$ cat config.mk
export PLATFORM = ihp-sg13g2
export DESIGN_NAME = bcd_div3_stream_ctrl
export DESIGN_NICKNAME = d
export VERILOG_FILES = /design/src/rtl/bcd_div3_stream_ctrl.sv
export SDC_FILE = /design/constraint.sdc
export NUM_CORES = 1
export LEC_CHECK = 0
export BUFFER_PORTS_ARGS = -buffer_cell sg13g2_buf_4
export CAP_MARGIN = 20
export CORE_ASPECT_RATIO = 0.9
export CORE_MARGIN = 20
export CORE_UTILIZATION = 29
export DETAILED_ROUTE_END_ITERATION = 12
export PLACE_DENSITY_LB_ADDON = 0.15
export SETUP_SLACK_MARGIN = 0.2
export SLEW_MARGIN = 5
export SYNTH_ARGS = -nofsm -noshare
export SYNTH_HDL_FRONTEND = slang
export SYNTH_SLANG_ARGS = --single-unit
$ cat constraint.sdc
create_clock -name clk_i -period 1.2 [get_ports clk_i]
set_input_delay 0.12 -clock clk_i [delete_from_list [all_inputs] [get_ports clk_i]]
set_output_delay 0.12 -clock clk_i [all_outputs]
set_load 0.01 [all_outputs]
$ cat src/rtl/bcd_div3_stream_ctrl.sv
// bcd_div3_stream_ctrl
// Digit-serial BCD divisibility-by-3 checker. It accepts one BCD digit per
// cycle over a valid/ready handshake and keeps the running digit-sum residue
// mod 3. It then holds a registered verdict until the consumer takes it.
// Optional feature macro: DIV9_CHECK_EN adds a mod-9 residue and drives
// is_div9_o. Without the macro, is_div9_o is tied low.
//
// state     | meaning
// ----------+----------------------------------------------------------
// ST_ACCEPT | taking digits, residues and count accumulate
// ST_REPORT | verdict presented and held, digits refused
module bcd_div3_stream_ctrl #(
    parameter int MAX_DIGITS = 8,
    parameter int CNT_W      = 4
) (
    input  logic             clk_i,
    input  logic             rst_ni,
    input  logic             digit_valid_i,
    output logic             digit_ready_o,
    input  logic [3:0]       digit_i,
    input  logic             digit_last_i,
    output logic             result_valid_o,
    input  logic             result_ready_i,
    output logic             is_divider_o,
    output logic             is_div_by9_o,
    output logic             is_error_o,
    output logic [CNT_W-1:0] digit_count_o
);

    typedef enum logic {ST_ACCEPT = 1'b0, ST_REPORT = 1'b1} state_e;

    state_e           state_q;
    logic [1:0]       r3_q;
    logic [CNT_W-1:0] count_q;
    logic             err_q;
    logic             ready_q;
    logic             valid_q;
    logic             div3_q;
    logic             err_out_q;

    logic [1:0]       d3;
    logic [2:0]       sum3;
    logic [1:0]       r3_d;
    logic [CNT_W-1:0] count_d;
    logic             hit_max;
    logic             err_d;
    logic             xfer;
    logic             finish;

    // Fold the incoming digit to mod 3 so the update is one add plus a conditional subtract.
    always_comb begin
        d3 = 2'd0;
        case (digit_i)
            4'd1, 4'd4, 4'd7, 4'd10, 4'd13: d3 = 2'd1;
            4'd2, 4'd5, 4'd8, 4'd11, 4'd14: d3 = 2'd2;
            default:                        d3 = 2'd0;
        endcase
        sum3    = {1'b0, r3_q} + {1'b0, d3};
        r3_d    = (sum3 >= 3'd3) ? 2'(sum3 - 3'd3) : sum3[1:0];
        count_d = count_q + CNT_W'(1);
        hit_max = (count_d == CNT_W'(MAX_DIGITS));
        xfer    = digit_valid_i & ready_q & (state_q == ST_ACCEPT);
        finish  = xfer & (digit_last_i | hit_max);
        // Reaching the digit limit without a last marker counts as overflow.
        err_d   = err_q | (digit_i > 4'd9) | (hit_max & ~digit_last_i);
    end

    // Main sequencer: accumulate in ACCEPT, register and hold the verdict in REPORT.
    always_ff @(posedge clk_i or negedge rst_ni) begin
        if (!rst_ni) begin
            state_q   <= ST_ACCEPT;
            r3_q      <= 2'd0;
            count_q   <= '0;
            err_q     <= 1'b0;
            ready_q   <= 1'b1;
            valid_q   <= 1'b0;
            div3_q    <= 1'b0;
            err_out_q <= 1'b0;
        end else begin
            case (state_q)
                ST_ACCEPT: begin
                    if (xfer) begin
                        r3_q    <= r3_d;
                        count_q <= count_d;
                        err_q   <= err_d;
                        if (finish) begin
                            state_q   <= ST_REPORT;
                            ready_q   <= 1'b0;
                            valid_q   <= 1'b1;
                            div3_q    <= (r3_d == 2'd0) & ~err_d;
                            err_out_q <= err_d;
                        end
                    end
                end
                ST_REPORT: begin
                    if (result_ready_i) begin
                        state_q   <= ST_ACCEPT;
                        r3_q      <= 2'd0;
                        count_q   <= '0;
                        err_q     <= 1'b0;
                        ready_q   <= 1'b1;
                        valid_q   <= 1'b0;
                        div3_q    <= 1'b0;
                        err_out_q <= 1'b0;
                    end
                end
                default: state_q <= ST_ACCEPT;
            endcase
        end
    end

`ifdef DIV9_CHECK_EN
    logic [3:0] r9_q;
    logic [3:0] d9;
    logic [4:0] sum9;
    logic [3:0] r9_d;
    logic       div9_q;

    // Digits above 9 only need one fold to land in 0..8; such numbers are masked by the error anyway.
    always_comb begin
        d9   = (digit_i >= 4'd9) ? (digit_i - 4'd9) : digit_i;
        sum9 = {1'b0, r9_q} + {1'b0, d9};
        r9_d = (sum9 >= 5'd9) ? 4'(sum9 - 5'd9) : sum9[3:0];
    end

    // Mod-9 residue and its verdict follow the same timing and hold rules as the mod-3 path.
    always_ff @(posedge clk_i or negedge rst_ni) begin
        if (!rst_ni) begin
            r9_q   <= 4'd0;
            div9_q <= 1'b0;
        end else if (xfer) begin
            r9_q <= r9_d;
            if (finish) begin
                div9_q <= (r9_d == 4'd0) & ~err_d;
            end
        end else if ((state_q == ST_REPORT) && result_ready_i) begin
            r9_q   <= 4'd0;
            div9_q <= 1'b0;
        end
    end

    assign is_div_by9_o = div9_q;
`else
    assign is_div_by9_o = 1'b0;
`endif

    assign digit_ready_o  = ready_q;
    assign result_valid_o = valid_q;
    assign is_divider_o   = div3_q;
    assign is_error_o     = err_out_q;
    assign digit_count_o  = count_q;

endmodule

==> impl_metrics.yaml, run 1 <==
detailed_routing:
  vias_per_cell: 6.17
  drtAntennaViolNets: 0
  detail_route.wl_per_cell_um: 22.5
  drt-initial-drc-count: 83
  drt_wl_total_mm: 4.24
  drc: 0
  vias: 1160
  dr.pass1.iters: 4
synthesis:
  yosysWarnings: 1
  ys_top_cells_by_area: "dfrbpq_1, o21ai_1, a21oi_1"
  yosysTopAreaCell: "dfrbpq_1"
  synth_top_area_share_pct: 30.0
  syn-num-nets: 162
  synthFlopType: "dfrbpq_1"
  synth_seq_cells: 12
  synthCells: 153
  syn_avg_cell_area_um2: 12.8
  synth.most_common_cell: "o21ai_1"
  synth_seq_area_share_pct: 30.0
  netlist_area_um2: 1960
  synthTopCellsByCount: "o21ai_1, nor2_1, nand2_1"
  ys_types: 28
worst_setup_path:
  crit_family: "flip-flops"
  cp_cell_sequence: "buf_2 > nand2b_1 > mux2_1 > a21oi_1 > a21oi_1 > nand4_1 > o21ai_1"
  crit_path_max_incr_delay_ns: 0.24
  rr_startpoint: "r3_q[0]"
  crit_fanout: 7
  critPathKind: "register to register"
  crit_buf_inv: 1
  rrSetupSlack_ns: 0.18
  cp_data_required_time_ns: 1.24
  crit_path_start: "r3_q[0]"
  crit_top_cell: "a21oi_1"
  startpoint_type: "register"
  slowest_stage: "dfrbpq_2"
  cp.arrival_ns: 1.06
  end_kind: "register"
placement:
  gp_congestion: 0.470
  numPortBuffers: 16
  dp_hpwl_mm: 3.43
cts:
  htree_levels: 1
  clockRootBuffer: "buf_4"
  clock_latency_ns: 0.17
  cts_tree: "built"
  clk_path_buf_depth: 2
  numCtsBuffers: 3
  clk_pin_slew_worst_paths_ns: 0.04
  clkSinkCount: 12
grt:
  track_usage_pct: 4.03
  grt_first_pass_wirelength_mm: 7.04
  antenna_found_initial: 0
  grt_max_degree: 9
  grt-ovfl-total: 0
  grt_pass1_vias: 1157
floorplanning:
  taps: 0
  die_w_um: 127
  die_height_um: 118
  ioPinCount: 18
  core_area_um2: 6210
  start_util_pct: 31.6
  rows: 19
  dieArea_um2: 15000
sta:
  rsz0062_at_grt: "true"
  relSlewSlack_pct: 91.9
  period_needed_ns: 1.02
  skew_ns: 0.00256
  setup_violations: 0
  fin_setup_tns_ns: 0
  worst_pin_slew_ns: 0.203
  drv_fanout: 0
  fmax_ghz: 0.981
  final_hold_viol_count: 0
  finalCritPeriodShare_pct: 84.9
  drv_slew: 0
final_layout:
  drive_above_1_share_pct: 15.4
  multi_input_area_um2: 1160
  synthToLayoutAreaGrowth_pct: 16.4
  fin_util_pct: 36.8
  ff_latch_area_um2: 590
  fillers: 425
  fin_nets: 199
  diodes: 0
power:
  p_leak_nw: 252
  powerDensity_nw_per_um2: 793
  vdd_drop_max_uv: 4110
min_path:
  hold_class: "input port to register"
  hold_start: "result_ready_i"
outcome:
  outcome: "complete, no violations"
flow_run:
  maxCapViolCount: 0
sequential cells by signal, summed over array words and instances, names as in the netlist:
register	count
digit_count_o	4
r3_q	2
digit_ready_o	1
err_q	1
is_divider_o	1
is_error_o	1
result_valid_o	1
state_q	1
per-stage QoR:
step	hold slack, ns	power [mW]	cell area, µm²	setup slack [ns]	cells
floorplan	0.194	1.32	1960	0.234	153
global placement	0.275	1.60	2180	0.115	181
detailed placement	0.277	1.60	2180	0.115	181
CTS	0.102	1.80	2250	0.202	187
global route	0.0986	1.94	2280	0.107	188
finish	0.105	1.81	2280	0.181	188
metal layers:
layer	global-route usage [%]	up-vias	routed length, µm
Metal3	6.69	25	1960
Metal5	0	-	0
Metal1	-	613	-
Metal2	9.80	522	2160
Metal4	0	0	115
worst paths after layout:
path                            depth (start not counted)                to
worst max-delay path                                    7      is_divider_o
worst min-delay path                                    2           state_q
worst max register to register                          7      is_divider_o
worst min register to register                          2             err_q
max in group asynchronous                               2  digit_count_o[3]
min in group asynchronous                               1           r3_q[0]
placed cells by master, fill, tap and decap left out, drive strengths merged:
cell type / n
nand4: 1
and2: 3
nand2b: 7
a221oi: 5
a21oi: 15
xor2: 2
o21ai: 20
nor3: 2
nor2b: 9
dfrbpq: 12
xnor2: 1
a21o: 1
buf: 45
nand2: 16
mux2: 2
and4: 1
nand3: 11
a22oi: 6
nor4: 3
inv: 7
nor2: 18
tielo: 1
report_power, final:
part	internal (mW)	switching, mW
Sequential	0.778	0.0969
Combinational	0.377	0.384
Clock	0.0920	0.0817
Total	1.25	0.563
logic make-up (layout without fill, tap and decap cells):
| family | Yosys count | in the layout | synth area share [%] |
|---|---|---|---|
| multiplexers | 2 | 2 | 1.85 |
| other | 1 | 1 | 0.370 |
| flip-flops | 12 | 12 | 30.0 |
| XOR/XNOR | 3 | 3 | 2.22 |
| buffers and inverters | 17 | 52 | 11.1 |
| AND/OR/NAND/NOR | 71 | 71 | 30.6 |
| AO/OA/AOI/OAI | 47 | 47 | 23.9 |
what timing repair did:
item	4_1_cts	5_1_grt
gates resized for setup	2	5
hold endpoints to repair	0	0
setup endpoints to repair	2	10
pin swaps	2	6
hold buffers	0	0
setup buffers	3	1
final cells by class:
cell class,instances,area share (%)
Inverter,7,1.91
Tie cell,1,0.318
Multi-Input combinational cell,123,50.6
Clock buffer,3,1.91
Sequential cell,12,25.8
Timing Repair Buffer,42,19.4
Power figures use the tool's default switching activity.
==> inputs of run 2 (changes only) <==
Settings changed: ABC_AREA from default to 1.
Clock period 1.2 ns to 1 ns, I/O delays scaled along.
==> run 2 against run 1 <==
Compared with the run above: worst setup slack got worse by 0.10 ns; clock power rose by 5%; clock skew fell by 0.00055 ns; synthesized cell count fell by 37%; count of clock-buffer cells in the layout rose by 1; hold slack got worse by 0.040 ns; sequential share of layout area rose by 8.2 points.
==> impl_metrics.yaml, run 2 <==
outcome:
  outcome: "complete, no violations"
synthesis:
  synth.most_common_cell: "nand2_1"
  synthMuxAreaShare_pct: 0
  synth_top_area_share_pct: 47.1
  netlist_area_um2: 1250
  synth_seq_cells: 12
  syn-num-nets: 106
  synthSimpleGateAreaFrac_pct: 31.8
  yosysWarnings: 1
  yosys.area_share.xor_xnor_pct: 0
  synth_seq_area_share_pct: 47.1
  yosysTopAreaCell: "dfrbpq_1"
  synth_compound_area_share_pct: 11.2
  synthFlopType: "dfrbpq_1"
  syn_avg_cell_area_um2: 12.9
  ys_types: 17
  synthCells: 97
  synthTopCellsByCount: "nand2_1, dfrbpq_1, inv_1"
  ys_top_cells_by_area: "dfrbpq_1, nand2_1, o21ai_1"
  synth_comb_area_leader: "simple AND/OR/NAND/NOR gates"
cts:
  clockRootBuffer: "buf_2"
  hold_buffers: 0
  cts_tree: "built"
  clk_pin_slew_worst_paths_ns: 0.08
  clock_latency_ns: 0.18
  clkSinkCount: 12
  clk_path_buf_depth: 2
  numCtsBuffers: 3
  htree_levels: 1
sta:
  worst_pin_slew_ns: 0.157
  relSlewSlack_pct: 93.7
  skew_ns: 0.00201
  setup_violations: 0
  final_hold_viol_count: 0
  fmax_ghz: 1.09
  period_needed_ns: 0.920
  rsz0062_at_grt: "true"
  fin_setup_tns_ns: 0
  setup_slack_ns: 0.0798
  drv_slew: 0
  finalCritPeriodShare_pct: 92.0
  drv_fanout: 0
power:
  seqPwrFrac_pct: 51.3
  intPower_mw: 1.42
  p_leak_nw: 143
  switchingPower_uw: 612
  combPwrFrac_pct: 39.7
  vdd_drop_max_uv: 16000
  switching_share_pct: 30.1
  powerDensity_nw_per_um2: 1160
  p_clk_share_pct: 8.9
floorplanning:
  ioPinCount: 18
  die_height_um: 102
  dieArea_um2: 11200
  die_w_um: 109
  taps: 0
  core_area_um2: 3890
  start_util_pct: 32.1
  rows: 15
placement:
  dp_hpwl_mm: 1.87
  gp_congestion: 0.498
  numPortBuffers: 16
  placed_area_um2: 1530
  pre_cts_ws_ns: 0.0235
final_layout:
  fin_area_um2: 1760
  layout_commonest_cell: "nand2_1"
  diodes: 0
  final_cell_mix: "nand2_1, buf_1, buf_4"
  drive_above_1_share_pct: 36.7
  fin_util_pct: 45.1
  fin_nets: 149
  largest_reg_flops: 4
  fillers: 248
  synthToLayoutAreaGrowth_pct: 40.7
grt:
  grt_first_pass_wirelength_mm: 4.33
  grt-ovfl-total: 0
  track_usage_pct: 3.47
  grt_max_degree: 9
  antenna_found_initial: 0
  grt_pass1_vias: 767
worst_setup_path:
  rrSetupSlack_ns: 0.08
  end_kind: "register"
  cp.arrival_ns: 0.98
  rr_worst_depth: 8
  crit_fanout: 3
  startpoint_type: "register"
  cp_data_required_time_ns: 1.06
  reg2reg_to: "is_error_o"
  critPathKind: "register to register"
  rr_startpoint: "digit_count_o[1]"
detailed_routing:
  drtAntennaViolNets: 0
  drt-initial-drc-count: 19
  detail_route.wl_per_cell_um: 18.7
  drc: 0
  vias_per_cell: 5.09
  vias: 707
  dr.pass1.iters: 4
  drt_wl_total_mm: 2.60
min_path:
  holdPathStages: 2
  hold_class: "input port to register"
  hold_start: "result_ready_i"
  whs_endpoint: "state_q"
flow_run:
  maxCapViolCount: 0
run 2: kinds of logic after synthesis:
| group | after synthesis |
|---|---|
| AO/OA/AOI/OAI | 15 |
| flip-flops | 12 |
| buffers and inverters | 18 |
| AND/OR/NAND/NOR | 51 |
| other | 1 |
run 2: area by class of cell:
| type | instances | area (µm²) | share of cell area [%] |
|---|---|---|---|
| multi-input combinational | 66 | 595 | 33.9 |
| inverter | 17 | 116 | 6.61 |
| sequential | 12 | 597 | 34.0 |
| tie | 1 | 7.26 | 0.413 |
| timing repair buffer | 39 | 406 | 23.1 |
| clock buffer | 4 | 34.5 | 1.96 |
run 2: worst max path at each step:
stage,cells past startpoint,endpoint,slack [ns],from
CTS,9,is_divider_o,0.13,digit_count_o[0]
finish,8,is_error_o,0.08,digit_count_o[1]
floorplan,8,is_divider_o,0.08,digit_ready_o
global route,9,is_divider_o,0.02,digit_count_o[0]
global placement,12,r3_q[0],0.06,digit_i[0]
detailed placement,14,r3_q[0],0.02,digit_i[0]
run 2: power groups by stage:
stage | Clock, mW | Combinational [mW] | Sequential, mW
after detailed placement | 0 | 0.634 | 1.06
final | 0.182 | 0.809 | 1.04
after CTS | 0.182 | 0.769 | 1.04
after global placement | 0 | 0.629 | 1.06
after floorplan | 0 | 0.312 | 1.07
after global routing | 0.199 | 0.904 | 1.06
run 2: critical path, stage by stage, from the launching register on:
cell and delay [ns]:
dfrbpq_2 0.21, nand2_2 0.06, nor2_2 0.07, nand2_2 0.08
inv_2 0.03, o21ai_1 0.10, buf_1 0.09, buf_2 0.08
o21ai_1 0.08
run 2: layer usage:
metal	vias up	routed length [µm]	track usage, %	part of all wire (%)
Metal2	303	1410	8.38	54
Metal3	12	1160	5.82	45
Metal1	392	-	-	-
Metal4	0	37	0	1.4
Metal5	-	0	0	0
run 2: repair_timing:
item                                    4_1_cts  5_1_grt
pin swaps                                     8        7
endpoints found under the setup margin       11       12
resized for setup                             8        9
endpoints found under the hold margin         0        0
setup buffers                                15        3
run 2: through the flow:
| step | cells | power, mW | hold slack (ns) |
|---|---|---|---|
| floorplan | 97 | 1.38 | 0.174 |
| global placement | 117 | 1.69 | 0.254 |
| detailed placement | 117 | 1.69 | 0.257 |
| CTS | 136 | 1.99 | 0.0593 |
| global route | 139 | 2.16 | 0.0466 |
| finish | 139 | 2.04 | 0.0651 |
==> inputs of run 3 (changes only) <==
Settings changed: CORE_MARGIN 20 to default, PLACE_DENSITY from default to 0.51, PLACE_DENSITY_LB_ADDON 0.15 to default.
==> run 3 against run 2 <==
Compared with the run above: clock power is 7% lower; sequential cell count stayed put; global-route usage is 0.13 points lower; sequential power hardly changed; first-iteration DRC count is 16% lower; fmax is 4.7% higher; register-to-register slack better by 0.04 ns; power is 3.1% lower; largest power group unchanged.
==> impl_metrics.yaml, run 3 (synthesis results as in run 2) <==
floorplanning:
  start_util_pct: 30.1
  rows: 16
  die_height_um: 97.2
  dieArea_um2: 10100
  die_w_um: 104
  core_area_um2: 4150
  ioPinCount: 18
  taps: 0
grt:
  track_usage_pct: 3.35
  antenna_found_initial: 0
  grt_first_pass_wirelength_mm: 3.79
  grt-ovfl-total: 0
  grt_max_degree: 8
  grt_pass1_vias: 729
min_path:
  hold_class: "input port to register"
power:
  powerDensity_nw_per_um2: 1130
  switching_share_pct: 28.9
  vdd_drop_max_uv: 5400
  p_leak_nw: 158
  p_clk_share_pct: 8.6
  switchingPower_uw: 571
  seqPwrFrac_pct: 53.0
  combPwrFrac_pct: 38.3
  intPower_mw: 1.40
detailed_routing:
  detail_route.wl_per_cell_um: 17.3
  drt_wl_total_mm: 2.35
  drc: 0
  vias: 674
  drt-initial-drc-count: 16
  vias_per_cell: 4.96
  dr.pass1.iters: 4
  drtAntennaViolNets: 0
sta:
  drv_fanout: 0
  setup_violations: 0
  drv_slew: 0
  rsz0062_at_grt: "true"
  fmax_ghz: 1.14
  period_needed_ns: 0.879
  final_hold_viol_count: 0
  fin_setup_tns_ns: 0
  skew_ns: 0.00111
  finalCritPeriodShare_pct: 87.9
  worst_pin_slew_ns: 0.172
  relSlewSlack_pct: 93.1
worst_setup_path:
  crit_path_max_incr_delay_ns: 0.21
  cp_cell_sequence: "nand2_2 > nor2_2 > nand2_2 > inv_2 > o21ai_1 > inv_2 > nand2_2 > nand2b_1 > o21ai_1"
  cp.arrival_ns: 0.93
  crit_family: "simple AND/OR/NAND/NOR gates"
  critPathKind: "register to register"
  crit_buf_inv: 2
  end_kind: "register"
  startpoint_type: "register"
  slowest_stage: "dfrbpq_2"
  crit_fanout: 3
  cp_data_required_time_ns: 1.05
  crit_top_cell: "nand2_2"
cts:
  clkSinkCount: 12
  clk_path_buf_depth: 2
  clock_latency_ns: 0.17
  hold_buffers: 0
  numCtsBuffers: 3
  cts_tree: "built"
  clk_pin_slew_worst_paths_ns: 0.07
  clockRootBuffer: "buf_2"
  htree_levels: 1
outcome:
  outcome: "complete, no violations"
final_layout:
  fin_nets: 146
  diodes: 0
  stdcell_count: 136
  layout_commonest_cell: "buf_1"
  synthToLayoutAreaGrowth_pct: 40.3
  largest_reg_flops: 4
  drive_above_1_share_pct: 40.4
  final_cell_mix: "buf_1, buf_4, nand2_2"
placement:
  dp_hpwl_mm: 1.82
  numPortBuffers: 16
  dpl.cell_count: 117
  gp_congestion: 0.451
flow_run:
  maxCapViolCount: 0
## run 3: worst paths after layout
path / startpoint / endpoint / slack, ns / depth (start not counted)
min in group asynchronous: rst_ni / state_q / 0.13 / 1
max in group asynchronous: rst_ni / digit_count_o[2] / 0.63 / 2
min: result_ready_i / state_q / 0.08 / 2
max: digit_count_o[1] / is_divider_o / 0.12 / 9
min reg2reg: is_divider_o / is_divider_o / 0.30 / 2
max reg2reg: digit_count_o[1] / is_divider_o / 0.12 / 9
## run 3: timing repair
action / 4_1_cts / 5_1_grt
setup buffers: 13 / 2
resized for setup: 3 / 19
pin swaps: 5 / 13
endpoints found under the setup margin: 11 / 11
## run 3: area by class of cell
cell class	count	area, µm²
Tie cell	1	7.26
Multi-Input combinational cell	66	615
Inverter	17	118
Fill cell	274	2400
Clock buffer	4	34.5
Sequential cell	12	597
Timing Repair Buffer	36	379
## run 3: through the flow
step | hold WS [ns] | power, mW | setup WS [ns] | util, % | area, µm²
global route | 0.0708 | 2.11 | 0.0420 | 42.2 | 1750
global placement | 0.254 | 1.69 | 0.0526 | 36.9 | 1530
detailed placement | 0.262 | 1.68 | -0.000508 | 36.9 | 1530
finish | 0.0785 | 1.97 | 0.121 | 42.2 | 1750
CTS | 0.0714 | 1.93 | 0.130 | 40.2 | 1670
floorplan | 0.174 | 1.38 | 0.0819 | - | 1270
## run 3: layer usage
metal	track usage [%]	vias up	share of wire [%]	routed length (µm)
Metal2	8.49	279	59	1390
Metal3	5.33	6	40	929
Metal5	0	-	0	0
Metal1	-	389	-	-
Metal4	0	0	1.4	32
## run 3: power groups by stage
stage          logic (mW)  registers [mW]  clock network, mW
4_1_cts             0.714            1.04              0.177
3_3_place_gp        0.626            1.06                  0
6_report            0.756            1.05              0.170
3_5_place_dp        0.617            1.07                  0
5_1_grt             0.856            1.07              0.191
2_1_floorplan       0.312            1.07                  0
## run 3: worst register-to-register path: cells and delay by family, from the launching register on
family,cells,stage delay [ns]
simple gates,5,0.31
flops,1,0.21
compound gates,2,0.16
buf+inv,2,0.08
